<file path="config.mk">
export PLATFORM = asap7
export DESIGN_NAME = mac_pe_nch
export DESIGN_NICKNAME = d
export VERILOG_FILES = /design/src/rtl/mac_pkg.sv /design/src/rtl/mac_chan_sel.sv /design/src/rtl/mac_pe_nch.sv
export SDC_FILE = /design/constraint.sdc
export NUM_CORES = 1
export LEC_CHECK = 0
export BUFFER_PORTS_ARGS = -buffer_cell BUFx2_ASAP7_75t_R
export CORE_ASPECT_RATIO = 1.4
export CORE_MARGIN = 1
export CORE_UTILIZATION = 60
export CORNER = BC
export CTS_CLUSTER_DIAMETER = 25
export CTS_CLUSTER_SIZE = 24
export DETAILED_ROUTE_END_ITERATION = 7
export PLACE_DENSITY = 0.9
export RECOVER_POWER = 25
export SETUP_SLACK_MARGIN = 30.0
export SYNTH_ARGS = -nofsm -noshare
export SYNTH_HDL_FRONTEND = slang
export SYNTH_SLANG_ARGS = --single-unit
</file>
<file path="constraint.sdc">
# times in ps, capacitances in fF
create_clock -name clk -period 740 [get_ports clk]
set_clock_uncertainty 20 [all_clocks]
set_input_delay 111 -clock clk [delete_from_list [all_inputs] [get_ports clk]]
set_output_delay 111 -clock clk [all_outputs]
set_load 1 [all_outputs]
</file>
<file path="src/rtl/mac_pkg.sv">
// mac_pkg: FSM state, width/slice helpers and the accumulator add for mac_pe_nch.
// The add wraps by default and saturates when MAC_PE_SAT_EN is defined.
package mac_pkg;
  typedef enum logic {IDLE, ACCUM} state_e;
  function automatic int prod_w(input int w);
    return 2 * w;
  endfunction
  function automatic int chan_lo(input int c, input int w);
    return c * w;
  endfunction
  function automatic logic signed [63:0] sat_add(input logic signed [63:0] a, input logic signed [63:0] b,
                                                 input int acc_w);
    logic signed [63:0] s;
`ifdef MAC_PE_SAT_EN
    logic signed [63:0] hi, lo;
    s = a + b;
    hi = (64'sd1 <<< (acc_w - 1)) - 64'sd1;
    lo = -hi - 64'sd1;
    return (s > hi) ? hi : (s < lo) ? lo : s;
`else
    s = a + b;
    return (s <<< (64 - acc_w)) >>> (64 - acc_w);
`endif
  endfunction
endpackage

</file>
<file path="src/rtl/mac_chan_sel.sv">
// mac_chan_sel: priority encoder picking the lowest-index valid channel and its activation.
module mac_chan_sel
  import mac_pkg::*;
#(
  parameter int W     = 8,
  parameter int NCH   = 3,
  parameter int IDX_W = (NCH > 1) ? $clog2(NCH) : 1
) (
  input  logic [NCH-1:0]          valid_i,
  input  logic [NCH*W-1:0]        a_i,
  output logic [IDX_W-1:0]        idx_o,
  output logic signed [W-1:0]     act_o
);
  always_comb begin
    idx_o = '0;
    act_o = a_i[W-1:0];
    for (int c = NCH - 1; c >= 0; c--)
      if (valid_i[c]) begin
        idx_o = IDX_W'(c);
        act_o = a_i[chan_lo(c, W) +: W];
      end
  end
endmodule

</file>
<file path="src/rtl/mac_pe_nch.sv">
// mac_pe_nch: systolic MAC PE, NCH activation channels, K-length dot products, valid/ready result.
// Define MAC_PE_SAT_EN for a saturating accumulator and the sticky sat_flag output.
module mac_pe_nch
  import mac_pkg::*;
#(
  parameter int W     = 8,
  parameter int ACC_W = 24,
  parameter int NCH   = 3,
  parameter int K_W   = 8
) (
  input  logic                    clk,
  input  logic                    rst,
  input  logic                    clear,
  input  logic                    weight_load,
  input  logic signed [W-1:0]     weight_in,
  input  logic [K_W-1:0]          k_len,
  input  logic [NCH-1:0]          valid_in,
  input  logic [NCH*W-1:0]        a_in,
  output logic                    in_ready,
  output logic [NCH*W-1:0]        a_out,
  output logic [NCH-1:0]          valid_out_fwd,
  output logic signed [ACC_W-1:0] acc_out,
  output logic                    acc_valid,
  input  logic                    acc_ready
`ifdef MAC_PE_SAT_EN
  , output logic                  sat_flag
`endif
);
  localparam int PW    = prod_w(W);
  localparam int IDX_W = (NCH > 1) ? $clog2(NCH) : 1;
  logic signed [W-1:0]     weight_q, act;
  logic [IDX_W-1:0]        idx;
  logic signed [PW-1:0]    s1_prod_q;
  logic                    s1_valid_q, s1_last_q, acc_valid_q;
  logic signed [ACC_W-1:0] acc_q, acc_out_q, sum;
  logic signed [63:0]      sum64;
  logic [NCH*W-1:0]        a_out_q;
  logic [NCH-1:0]          vfwd_q;
  logic [K_W-1:0]          count_q, k_q, k_eff, k_cur;
  state_e                  state_q;
  logic                    stall, accept, last, done;
  mac_chan_sel #(.W(W), .NCH(NCH), .IDX_W(IDX_W)) u_sel (
    .valid_i(valid_in), .a_i(a_in), .idx_o(idx), .act_o(act)
  );
  always_comb begin
    stall  = s1_valid_q & s1_last_q & acc_valid_q & ~acc_ready;
    accept = ~stall & ~clear & valid_in[idx];
    k_eff  = (k_len == '0) ? K_W'(1) : k_len;
    k_cur  = (state_q == IDLE) ? k_eff : k_q;
    last   = count_q == k_cur - K_W'(1);
    done   = ~clear & s1_valid_q & s1_last_q & ~stall;
    sum64  = sat_add(64'(acc_q), 64'(ACC_W'(s1_prod_q)), ACC_W);
    sum    = sum64[ACC_W-1:0];
  end
  assign in_ready      = ~stall;
  assign a_out         = a_out_q;
  assign valid_out_fwd = vfwd_q;
  assign acc_out       = acc_out_q;
  assign acc_valid     = acc_valid_q;
  always_ff @(posedge clk) begin
    if (rst) begin
      weight_q    <= '0;
      a_out_q     <= '0;
      vfwd_q      <= '0;
      s1_prod_q   <= '0;
      s1_valid_q  <= 1'b0;
      s1_last_q   <= 1'b0;
      acc_q       <= '0;
      acc_out_q   <= '0;
      acc_valid_q <= 1'b0;
      count_q     <= '0;
      k_q         <= '0;
      state_q     <= IDLE;
    end else begin
      a_out_q <= a_in;
      vfwd_q  <= valid_in;
      if (weight_load) weight_q <= weight_in;
      if (clear) begin
        acc_q      <= '0;
        count_q    <= '0;
        state_q    <= IDLE;
        s1_valid_q <= 1'b0;
      end else begin
        if (accept) begin
          s1_prod_q <= PW'(act) * PW'(weight_q);
          s1_last_q <= last;
          if (state_q == IDLE) k_q <= k_eff;
          count_q <= last ? '0 : count_q + K_W'(1);
          state_q <= last ? IDLE : ACCUM;
        end
        if (!stall) s1_valid_q <= accept;
        if (s1_valid_q && !stall) acc_q <= s1_last_q ? '0 : sum;
      end
      if (done) begin
        acc_out_q   <= sum;
        acc_valid_q <= 1'b1;
      end else if (acc_valid_q && acc_ready) acc_valid_q <= 1'b0;
    end
  end
`ifdef MAC_PE_SAT_EN
  logic sat_acc_q, sat_q, sat_now;
  assign sat_now  = sum64 != 64'(acc_q) + 64'(ACC_W'(s1_prod_q));
  assign sat_flag = sat_q;
  // Running flag covers the dot product in flight; sat_q tracks the result on acc_out.
  always_ff @(posedge clk) begin
    if (rst || clear) begin
      sat_acc_q <= 1'b0;
      sat_q     <= 1'b0;
    end else if (s1_valid_q && !stall) begin
      sat_acc_q <= s1_last_q ? 1'b0 : sat_acc_q | sat_now;
      if (s1_last_q) sat_q <= sat_acc_q | sat_now;
    end else if (acc_valid_q && acc_ready) sat_q <= 1'b0;
  end
`endif
endmodule
</file>
==> results of run 1 <==
==> metrics by stage <==
step	power (uW)	setup WS, ps	hold WS [ps]	cell area, um2
2_1_floorplan	643	61.4	19.0	129
3_3_place_gp	673	33.6	20.3	136
3_5_place_dp	678	26.5	20.5	136
4_1_cts	1040	93.7	20.9	143
5_1_grt	1070	78.5	23.1	143
6_report	1040	89.2	21.0	143
==> cell type report <==
| cell class | count | area [um2] | share of cell area, % |
|---|---|---|---|
| multi-input cells | 695 | 81.7 | 57.3 |
| repair buffers | 108 | 7.98 | 5.59 |
| clock buffers | 25 | 6.25 | 4.38 |
| inverters | 174 | 7.63 | 5.34 |
| flip-flops and latches | 119 | 34.7 | 24.3 |
| well taps | 128 | 3.73 | 2.62 |
| clock inverters | 7 | 0.671 | 0.470 |
==> kinds of logic (layout without fill, tap and decap cells) <==
group,Yosys count,in the layout,synth area share (%)
simple gates,347,347,24.2
buf+inv,238,314,9.95
xor+xnor,86,86,10.7
compound gates,188,188,17.9
fa+ha+maj,74,74,10.5
flops,119,119,26.8
==> metal layers <==
layer / routed length, um / part of all wire, % / vias up / track usage [%]
M1: - / - / 3407 / -
M2: 726 / 32 / 4733 / 19.4
M3: 1270 / 57 / 426 / 23.8
M4: 182 / 8.1 / 74 / 2.78
M5: 62 / 2.8 / 2 / 3.03
M6: 0 / 0 / 0 / 0
M7: 0 / 0 / - / 0
==> power by group through the flow <==
stage               sequential (uW)  combinational (uW)  clock [uW]
finish                          280                 392         368
global route                    281                 408         379
CTS                             280                 392         370
detailed placement              287                 391           0
global placement                287                 386           0
floorplan                       277                 366           0
==> worst max path at each step <==
stage	startpoint	to	slack, ps	depth (start not counted)
2_1_floorplan	valid_in[0]	s1_prod_q[15]	61	21
3_3_place_gp	valid_in[0]	s1_prod_q[15]	34	23
3_5_place_dp	valid_in[0]	s1_prod_q[15]	26	23
4_1_cts	valid_in[0]	s1_prod_q[15]	94	23
5_1_grt	valid_in[0]	s1_prod_q[14]	79	21
6_report	valid_in[0]	s1_prod_q[15]	89	23
==> sequential cells by signal (all words and copies together), names as in the netlist <==
signal         count
s1_valid_q         1
acc_q             24
acc_out           24
s1_last_q          1
a_out             24
state_q            1
valid_out_fwd      3
s1_prod_q         16
k_q                8
acc_valid          1
count_q            8
weight_q           8
==> layout by cell type, fill, tap and decap left out, drive strengths merged, types with 3 or more instances in the layout <==
master	netlist	layout
XNOR2	65	65
AO31	5	5
OA22	6	6
INV	174	181
OA21	40	40
AO21	29	29
OAI22	13	13
AOI211	3	3
FA	53	53
OA211	57	57
AND3	30	30
XOR2	21	21
AO221	3	3
AOI21	8	8
BUF	64	133
OA31	3	3
DFFHQN	119	119
AND2	71	71
OA221	4	4
OR2	46	46
OR4	9	9
AND4	7	7
OR5	6	6
NAND2	60	60
OR3	31	31
OAI21	5	5
NOR2	79	79
MAJ	21	21
NOR3	4	4
==> impl_metrics.env, run 1 <==
export IMPL_cts_hold_buffers_added=0
export IMPL_tns_ps=0
export IMPL_slowest_delay_ps=52
export IMPL_holdPathEnd="acc_out[14]"
export IMPL_synthTopCellsByArea="DFFHQNx1 (27%), FAx1 (8.4%), XNOR2x2 (7.8%)"
export IMPL_yosysMostFrequentCell="INVx1"
export IMPL_crit_type="in2reg"
export IMPL_grt_pass1_wl_um=3770
export IMPL_clock_fmax_ghz=1.54
export IMPL_required_ps=775
export IMPL_regToRegSetupSlack_ps=170
export IMPL_yosysSeqAreaShare_pct=26.8
export IMPL_instances_no_fill=1256
export IMPL_nets=1216
export IMPL_placedCellCount=1224
export IMPL_chipHeight_um=19.4
export IMPL_worst_pin_slew_ps=218
export IMPL_rsz0062_at_grt="no"
export IMPL_clock_power_share_pct=35.4
export IMPL_crit_family="adder cells"
export IMPL_tritoncts="built"
export IMPL_syn_area_um2=129
export IMPL_crit_slowest_cell="FAx1"
export IMPL_power_leakage_uw=0.0991
export IMPL_rows=64
export IMPL_synth_cell_types=45
export IMPL_critPathArrivalTime_ps=685
export IMPL_yosys_warnings=1
export IMPL_switching_share_pct=30.6
export IMPL_fin_crit_ps=651
export IMPL_setup_violations=0
export IMPL_antenna_diode_count=0
export IMPL_core_area_um2=214
export IMPL_irDropWorstVdd_mv=2.69
export IMPL_first_iter_violations=287
export IMPL_place_gp_congestion=0.544
export IMPL_dieWidth_um=14.4
export IMPL_powerDensity_mw_per_mm2=7300
export IMPL_p_int_uw=723
export IMPL_async_flop_share_pct=0
export IMPL_synth_top_cell_area_share_pct=26.8
export IMPL_r2r_end="s1_prod_q[15]"
export IMPL_end_kind="flip-flop"
export IMPL_numCtsBuffers=17
export IMPL_clock_latency_ps=65
export IMPL_post_drt_wl_per_cell_um=1.78
export IMPL_h_tree_depth=4
export IMPL_power_frac_seq_pct=26.9
export IMPL_post_cts_repair_setup_buffers=0
export IMPL_cts_sinks=119
export IMPL_slew_viol_final=0
export IMPL_firstDrtPassIters=4
export IMPL_r2r_start="weight_q[0]"
export IMPL_rr_worst_depth=19
export IMPL_grt_pass1_vias=8402
export IMPL_min_delay_start="acc_out[14]"
export IMPL_grt_overflow=0
export IMPL_synth_top_cell_by_area="DFFHQNx1"
export IMPL_switchingPower_uw=318
export IMPL_syn_nets=1153
export IMPL_die_area_um2=279
export IMPL_io_buffers=100
export IMPL_crit_path_max_fanout=15
export IMPL_finalHoldViolations=0
export IMPL_avgSynthCellArea_um2=0.123
export IMPL_syn_inst=1052
export IMPL_drive_gt1_share_pct=42.8
export IMPL_outcome="finished, final reports clean"
export IMPL_grt_util_all_layers_pct=10.2
export IMPL_clock_root_buffer="BUFx4"
export IMPL_hpwl_um=1720
export IMPL_worstPathCellList="BUFx2 > INVx2 > NAND2x1 > OAI22x1 > AO21x1 > OR2x2 > XNOR2x2 > FAx1 > XNOR2x2 > XNOR2x2 > XOR2x2 > AND2x2 > FAx1 > INVx1 > FAx1 > MAJx2 > MAJx2 > MAJx2 > MAJx2 > OA211x2 > OA222x2 > OA211x2 > AO33x2"
export IMPL_power_frac_comb_pct=37.7
export IMPL_cp_start_kind="input pin"
export IMPL_min_period_over_period_pct=87.9
export IMPL_syn_to_final_growth_pct=10.4
export IMPL_cts_resized_gates=0
export IMPL_io_pins=101
export IMPL_clkTransAtPathRegs_ps=12
export IMPL_cp_num_buf_inv=3
export IMPL_clock_path_buffers=2
export IMPL_dr_total_vias=8642
export IMPL_ant_nets=0
export IMPL_ys_ff_latch=119
export IMPL_drc=0
export IMPL_yosys_most_used_dff="DFFHQNx1"
export IMPL_min_path_cells=1
export IMPL_hp_class="reg2reg"
export IMPL_maxCapViolCount=0
export IMPL_drt_total_wl_um=2240
export IMPL_yosys_top_cells_count="INVx1 (173), DFFHQNx1 (119), NOR2x1 (79)"
export IMPL_start_util_pct=60.5
export IMPL_crit_top_cell="MAJx2"
export IMPL_final_util_pct=66.8
export IMPL_relSlewSlack_pct=31.8
export IMPL_vias_per_cell=6.88
export IMPL_num_fill_cells=1010
export IMPL_grt_start_max_net_pins=59
Note: power is estimated with default switching activity, not from simulation.
==> run 2, diff against run 1 <==
Settings changed: CELL_PAD_IN_SITES_DETAIL_PLACEMENT set to 1, CELL_PAD_IN_SITES_GLOBAL_PLACEMENT set to 1, CORE_UTILIZATION 60 to 48, PLACE_DENSITY 0.9 to 0.91, RECOVER_POWER 25 to 100.
==> impl_metrics.env, run 2 (synthesis gave the netlist of run 1 again) <==
export IMPL_post_cts_repair_setup_buffers=0
export IMPL_post_drt_wl_per_cell_um=2.03
export IMPL_fin_crit_ps=680
export IMPL_cts_sinks=119
export IMPL_place_gp_congestion=0.563
export IMPL_start_util_pct=48.8
export IMPL_dp_slack_ps=14.6
export IMPL_die_area_um2=340
export IMPL_clock_latency_ps=64
export IMPL_layout_common_cells="INVx1 (174), DFFHQNx1 (119), BUFx2 (102), NOR2x1 (79), AND2x2 (71)"
export IMPL_h_tree_depth=4
export IMPL_multi_input_area_um2=81.7
export IMPL_setup_violations=0
export IMPL_end_kind="flip-flop"
export IMPL_chipHeight_um=21.4
export IMPL_min_period_over_period_pct=91.9
export IMPL_fin_ws_ps=60.3
export IMPL_nets=1219
export IMPL_power_leakage_uw=0.0991
export IMPL_final_common_cell="INVx1"
export IMPL_tritoncts="built"
export IMPL_hpwl_um=2010
export IMPL_clkTransAtPathRegs_ps=11
export IMPL_rows=71
export IMPL_powerDensity_mw_per_mm2=7260
export IMPL_instances_no_fill=1273
export IMPL_slew_viol_final=0
export IMPL_worst_pin_slew_ps=214
export IMPL_r2r_start="weight_q[6]"
export IMPL_grt_util_all_layers_pct=9.64
export IMPL_crit_type="in2reg"
export IMPL_antenna_diode_count=0
export IMPL_seqCellArea_um2=34.7
export IMPL_core_area_um2=265
export IMPL_numCtsBuffers=17
export IMPL_min_delay_start="acc_out[14]"
export IMPL_placedCellCount=1241
export IMPL_rr_worst_depth=17
export IMPL_regToRegSetupSlack_ps=162
export IMPL_grt_pass1_wl_um=4230
export IMPL_grt_overflow=0
export IMPL_holdPathEnd="acc_out[14]"
export IMPL_clock_fmax_ghz=1.47
export IMPL_firstDrtPassIters=4
export IMPL_io_buffers=100
export IMPL_finalHoldViolations=0
export IMPL_critPathArrivalTime_ps=715
export IMPL_first_iter_violations=201
export IMPL_dr_total_vias=8627
export IMPL_vias_per_cell=6.78
export IMPL_min_path_cells=1
export IMPL_drt_total_wl_um=2590
export IMPL_dieWidth_um=15.9
export IMPL_cp_start_kind="input pin"
export IMPL_io_pins=101
export IMPL_num_fill_cells=1852
export IMPL_maxCapViolCount=0
export IMPL_clock_path_buffers=2
export IMPL_relSlewSlack_pct=33.0
export IMPL_required_ps=776
export IMPL_hp_class="reg2reg"
export IMPL_r2r_end="s1_prod_q[15]"
export IMPL_clock_root_buffer="BUFx4"
export IMPL_tns_ps=0
export IMPL_rsz0062_at_grt="no"
export IMPL_cts_resized_gates=0
export IMPL_crit_path_max_fanout=10
export IMPL_irDropWorstVdd_mv=1.98
export IMPL_grt_pass1_vias=8838
export IMPL_outcome="finished, final reports clean"
export IMPL_grt_start_max_net_pins=66
export IMPL_syn_to_final_growth_pct=10.8
export IMPL_drive_gt1_share_pct=42.9
export IMPL_drc=0
export IMPL_cts_hold_buffers_added=0
export IMPL_ant_nets=0
## run 2: routing by layer
layer	wire (um)	vias up	track usage [%]
M7	0	-	0
M6	0	2	0
M5	81	2	2.94
M4	162	70	2.61
M3	1500	302	22.8
M2	849	4839	17.9
M1	-	3412	-
## run 2: final cells by class
cell class | count | share of cell area (%)
repair buffers | 111 | 5.74
clock inverters | 7 | 0.478
flip-flops and latches | 119 | 24.2
inverters | 174 | 5.31
well taps | 142 | 2.89
multi-input cells | 695 | 57.1
clock buffers | 25 | 4.29
## run 2: critical path: stages
cell     delay [ps]
BUFx2            17
INVx1            31
NAND2x1          37
OAI22x1          13
AO21x1           38
OR2x2            28
FAx1             40
FAx1             35
INVx1            16
FAx1             31
INVx1            14
FAx1             85
MAJx2            41
MAJx2            22
MAJx2            21
MAJx2            21
OA211x2          32
OA222x2          23
OA211x2          22
AO33x2           31
## run 2: power breakdown
| group | internal [uW] | leakage, uW | switching [uW] | total (uW) |
|---|---|---|---|---|
| sequential | 261 | 0.0193 | 19.2 | 280 |
| combinational | 210 | 0.0732 | 186 | 395 |
| clock | 246 | 0.00657 | 119 | 365 |
## run 2: worst max-delay path by stage
stage               slack (ps)            end  depth (start not counted)   startpoint
floorplan                   61  s1_prod_q[15]                         21  valid_in[0]
global placement            25  s1_prod_q[15]                         20  valid_in[0]
detailed placement          15  s1_prod_q[15]                         20  valid_in[0]
CTS                         83  s1_prod_q[15]                         20  valid_in[0]
global route                42  s1_prod_q[15]                         20  valid_in[0]
finish                      60  s1_prod_q[15]                         20  valid_in[0]
## run 2: stage by stage
stage / total power, uW / util (%) / hold WS, ps / area, um2
2_1_floorplan: 643 / - / 19.0 / 129
3_3_place_gp: 674 / 51.5 / 20.4 / 136
3_5_place_dp: 681 / 51.5 / 20.9 / 136
4_1_cts: 1040 / 54.1 / 21.3 / 143
5_1_grt: 1070 / 54.0 / 23.5 / 143
6_report: 1040 / 54.0 / 21.4 / 143
==> run 3, diff against run 2 <==
Settings changed: ABC_AREA set to 1, CORE_UTILIZATION 48 to 47.
==> impl_metrics.env, run 3 <==
export IMPL_firstDrtPassIters=4
export IMPL_clock_root_buffer="BUFx4"
export IMPL_critPathArrivalTime_ps=650
export IMPL_cts_hold_buffers_added=0
export IMPL_io_pins=101
export IMPL_die_area_um2=349
export IMPL_yosys_warnings=1
export IMPL_async_flop_share_pct=0
export IMPL_crit_top_cell="INVx1"
export IMPL_rows=72
export IMPL_tns_ps=0
export IMPL_final_common_cell="INVx1"
export IMPL_first_iter_violations=153
export IMPL_antenna_diode_count=0
export IMPL_crit_path_max_fanout=11
export IMPL_clock_latency_ps=63
export IMPL_outcome="finished, final reports clean"
export IMPL_maxCapViolCount=0
export IMPL_syn_to_final_growth_pct=11.9
export IMPL_layout_common_cells="INVx1 (224), DFFHQNx1 (119), NOR2x1 (107), BUFx2 (102), AND2x2 (95)"
export IMPL_start_util_pct=47.8
export IMPL_cts_resized_gates=0
export IMPL_synth_top_cell_by_area="DFFHQNx1"
export IMPL_hp_class="reg2reg"
export IMPL_finalHoldViolations=0
export IMPL_ant_nets=0
export IMPL_h_tree_depth=4
export IMPL_clock_fmax_ghz=1.60
export IMPL_totalPowerFinal_uw=939
export IMPL_drt_total_wl_um=2580
export IMPL_tritoncts="built"
export IMPL_numCtsBuffers=17
export IMPL_drc=0
export IMPL_yosys_top_cells_count="INVx1 (222), DFFHQNx1 (119), NOR2x1 (106)"
export IMPL_post_drt_wl_per_cell_um=1.91
export IMPL_power_leakage_uw=0.0980
export IMPL_grt_pass1_vias=9209
export IMPL_cp_num_buf_inv=8
export IMPL_setup_violations=0
export IMPL_crit_family="buffers and inverters"
export IMPL_nets=1299
export IMPL_slowest_delay_ps=71
export IMPL_syn_area_um2=131
export IMPL_drt_m2_wl_um=894
export IMPL_place_gp_congestion=0.602
export IMPL_min_period_over_period_pct=84.3
export IMPL_syn_inst=1112
export IMPL_crit_type="in2reg"
export IMPL_post_cts_repair_setup_buffers=0
export IMPL_final_util_pct=53.5
export IMPL_syn_nets=1213
export IMPL_yosysSeqAreaShare_pct=26.6
export IMPL_core_area_um2=273
export IMPL_slew_viol_final=0
export IMPL_wl_m4_um=134
export IMPL_chipHeight_um=21.7
export IMPL_clkTransAtPathRegs_ps=12
export IMPL_io_buffers=100
export IMPL_cp_start_kind="input pin"
export IMPL_synth_top_cell_area_share_pct=26.6
export IMPL_end_kind="flip-flop"
export IMPL_hpwl_um=2030
export IMPL_yosys_most_used_dff="DFFHQNx1"
export IMPL_powerDensity_mw_per_mm2=6430
export IMPL_dr_total_vias=8768
export IMPL_clock_path_buffers=2
export IMPL_grt_pass1_wl_um=4270
export IMPL_grt_overflow=0
export IMPL_required_ps=766
export IMPL_crit_slowest_cell="FAx1"
export IMPL_ys_ff_latch=119
export IMPL_avgSynthCellArea_um2=0.117
export IMPL_worst_pin_slew_ps=182
export IMPL_irDropWorstVdd_mv=2.12
export IMPL_synthTopCellsByArea="DFFHQNx1 (27%), FAx1 (8.3%), INVx1 (7.4%)"
export IMPL_yosysMostFrequentCell="INVx1"
export IMPL_rsz0062_at_grt="no"
export IMPL_grt_util_all_layers_pct=9.23
export IMPL_drive_gt1_share_pct=34.1
export IMPL_dr_wl_m3_um=1490
export IMPL_relSlewSlack_pct=43.1
export IMPL_dieWidth_um=16.1
export IMPL_fin_crit_ps=624
export IMPL_cts_sinks=119
export IMPL_synth_cell_types=39
export IMPL_grt_start_max_net_pins=31
export IMPL_vias_per_cell=6.47
run 3: report_power, final:
group | switching, uW | internal, uW
Sequential | 12.8 | 258
Combinational | 168 | 146
Clock | 125 | 228
run 3: final cells by class:
| type | count | area [um2] |
|---|---|---|
| Multi-Input combinational cell | 729 | 82.6 |
| Clock buffer | 22 | 5.55 |
| Inverter | 228 | 10.1 |
| Tap cell | 144 | 4.20 |
| Sequential cell | 119 | 34.7 |
| Clock inverter | 10 | 1.46 |
| Fill cell | 1938 | 127 |
| Timing Repair Buffer | 103 | 7.52 |
run 3: through the flow:
stage	hold slack (ps)	area (um2)	worst slack, ps	instances
after global placement	15.2	139	102	1323
final	16.1	146	116	1355
after CTS	16.3	146	146	1355
after detailed placement	16.0	139	92.3	1323
after floorplan	14.4	131	144	1112
after global routing	17.4	146	98.5	1355
run 3: cell families (layout without fill, tap and decap cells):
family                   count (synthesis)  count (layout)  synth area share [%]
XOR/XNOR                                75              75                  9.25
AO/OA/AOI/OAI                          268             268                  22.1
adder cells (fa/ha/maj)                 56              56                  8.59
AND/OR/NAND/NOR                        330             330                  23.4
buffers and inverters                  264             363                  10.1
flip-flops                             119             119                  26.6
run 3: path summary, 6_finish.rpt:
path | startpoint | endpoint | slack [ps] | cells after the start
setup reg to reg | weight_q[1] | s1_prod_q[15] | 204 | 21
setup / recovery | valid_in[2] | s1_prod_q[15] | 116 | 26
hold / removal | k_q[3] | k_q[3] | 16 | 1
hold reg to reg | k_q[3] | k_q[3] | 16 | 1
run 3: metal layers:
layer,global-route usage [%],share of wire [%],vias up
M4,2.06,5.2,71
M6,0,0,0
M2,17.4,35,4916
M1,-,-,3487
M5,2.34,2.5,0
M3,22.2,58,294
M7,0,0,-
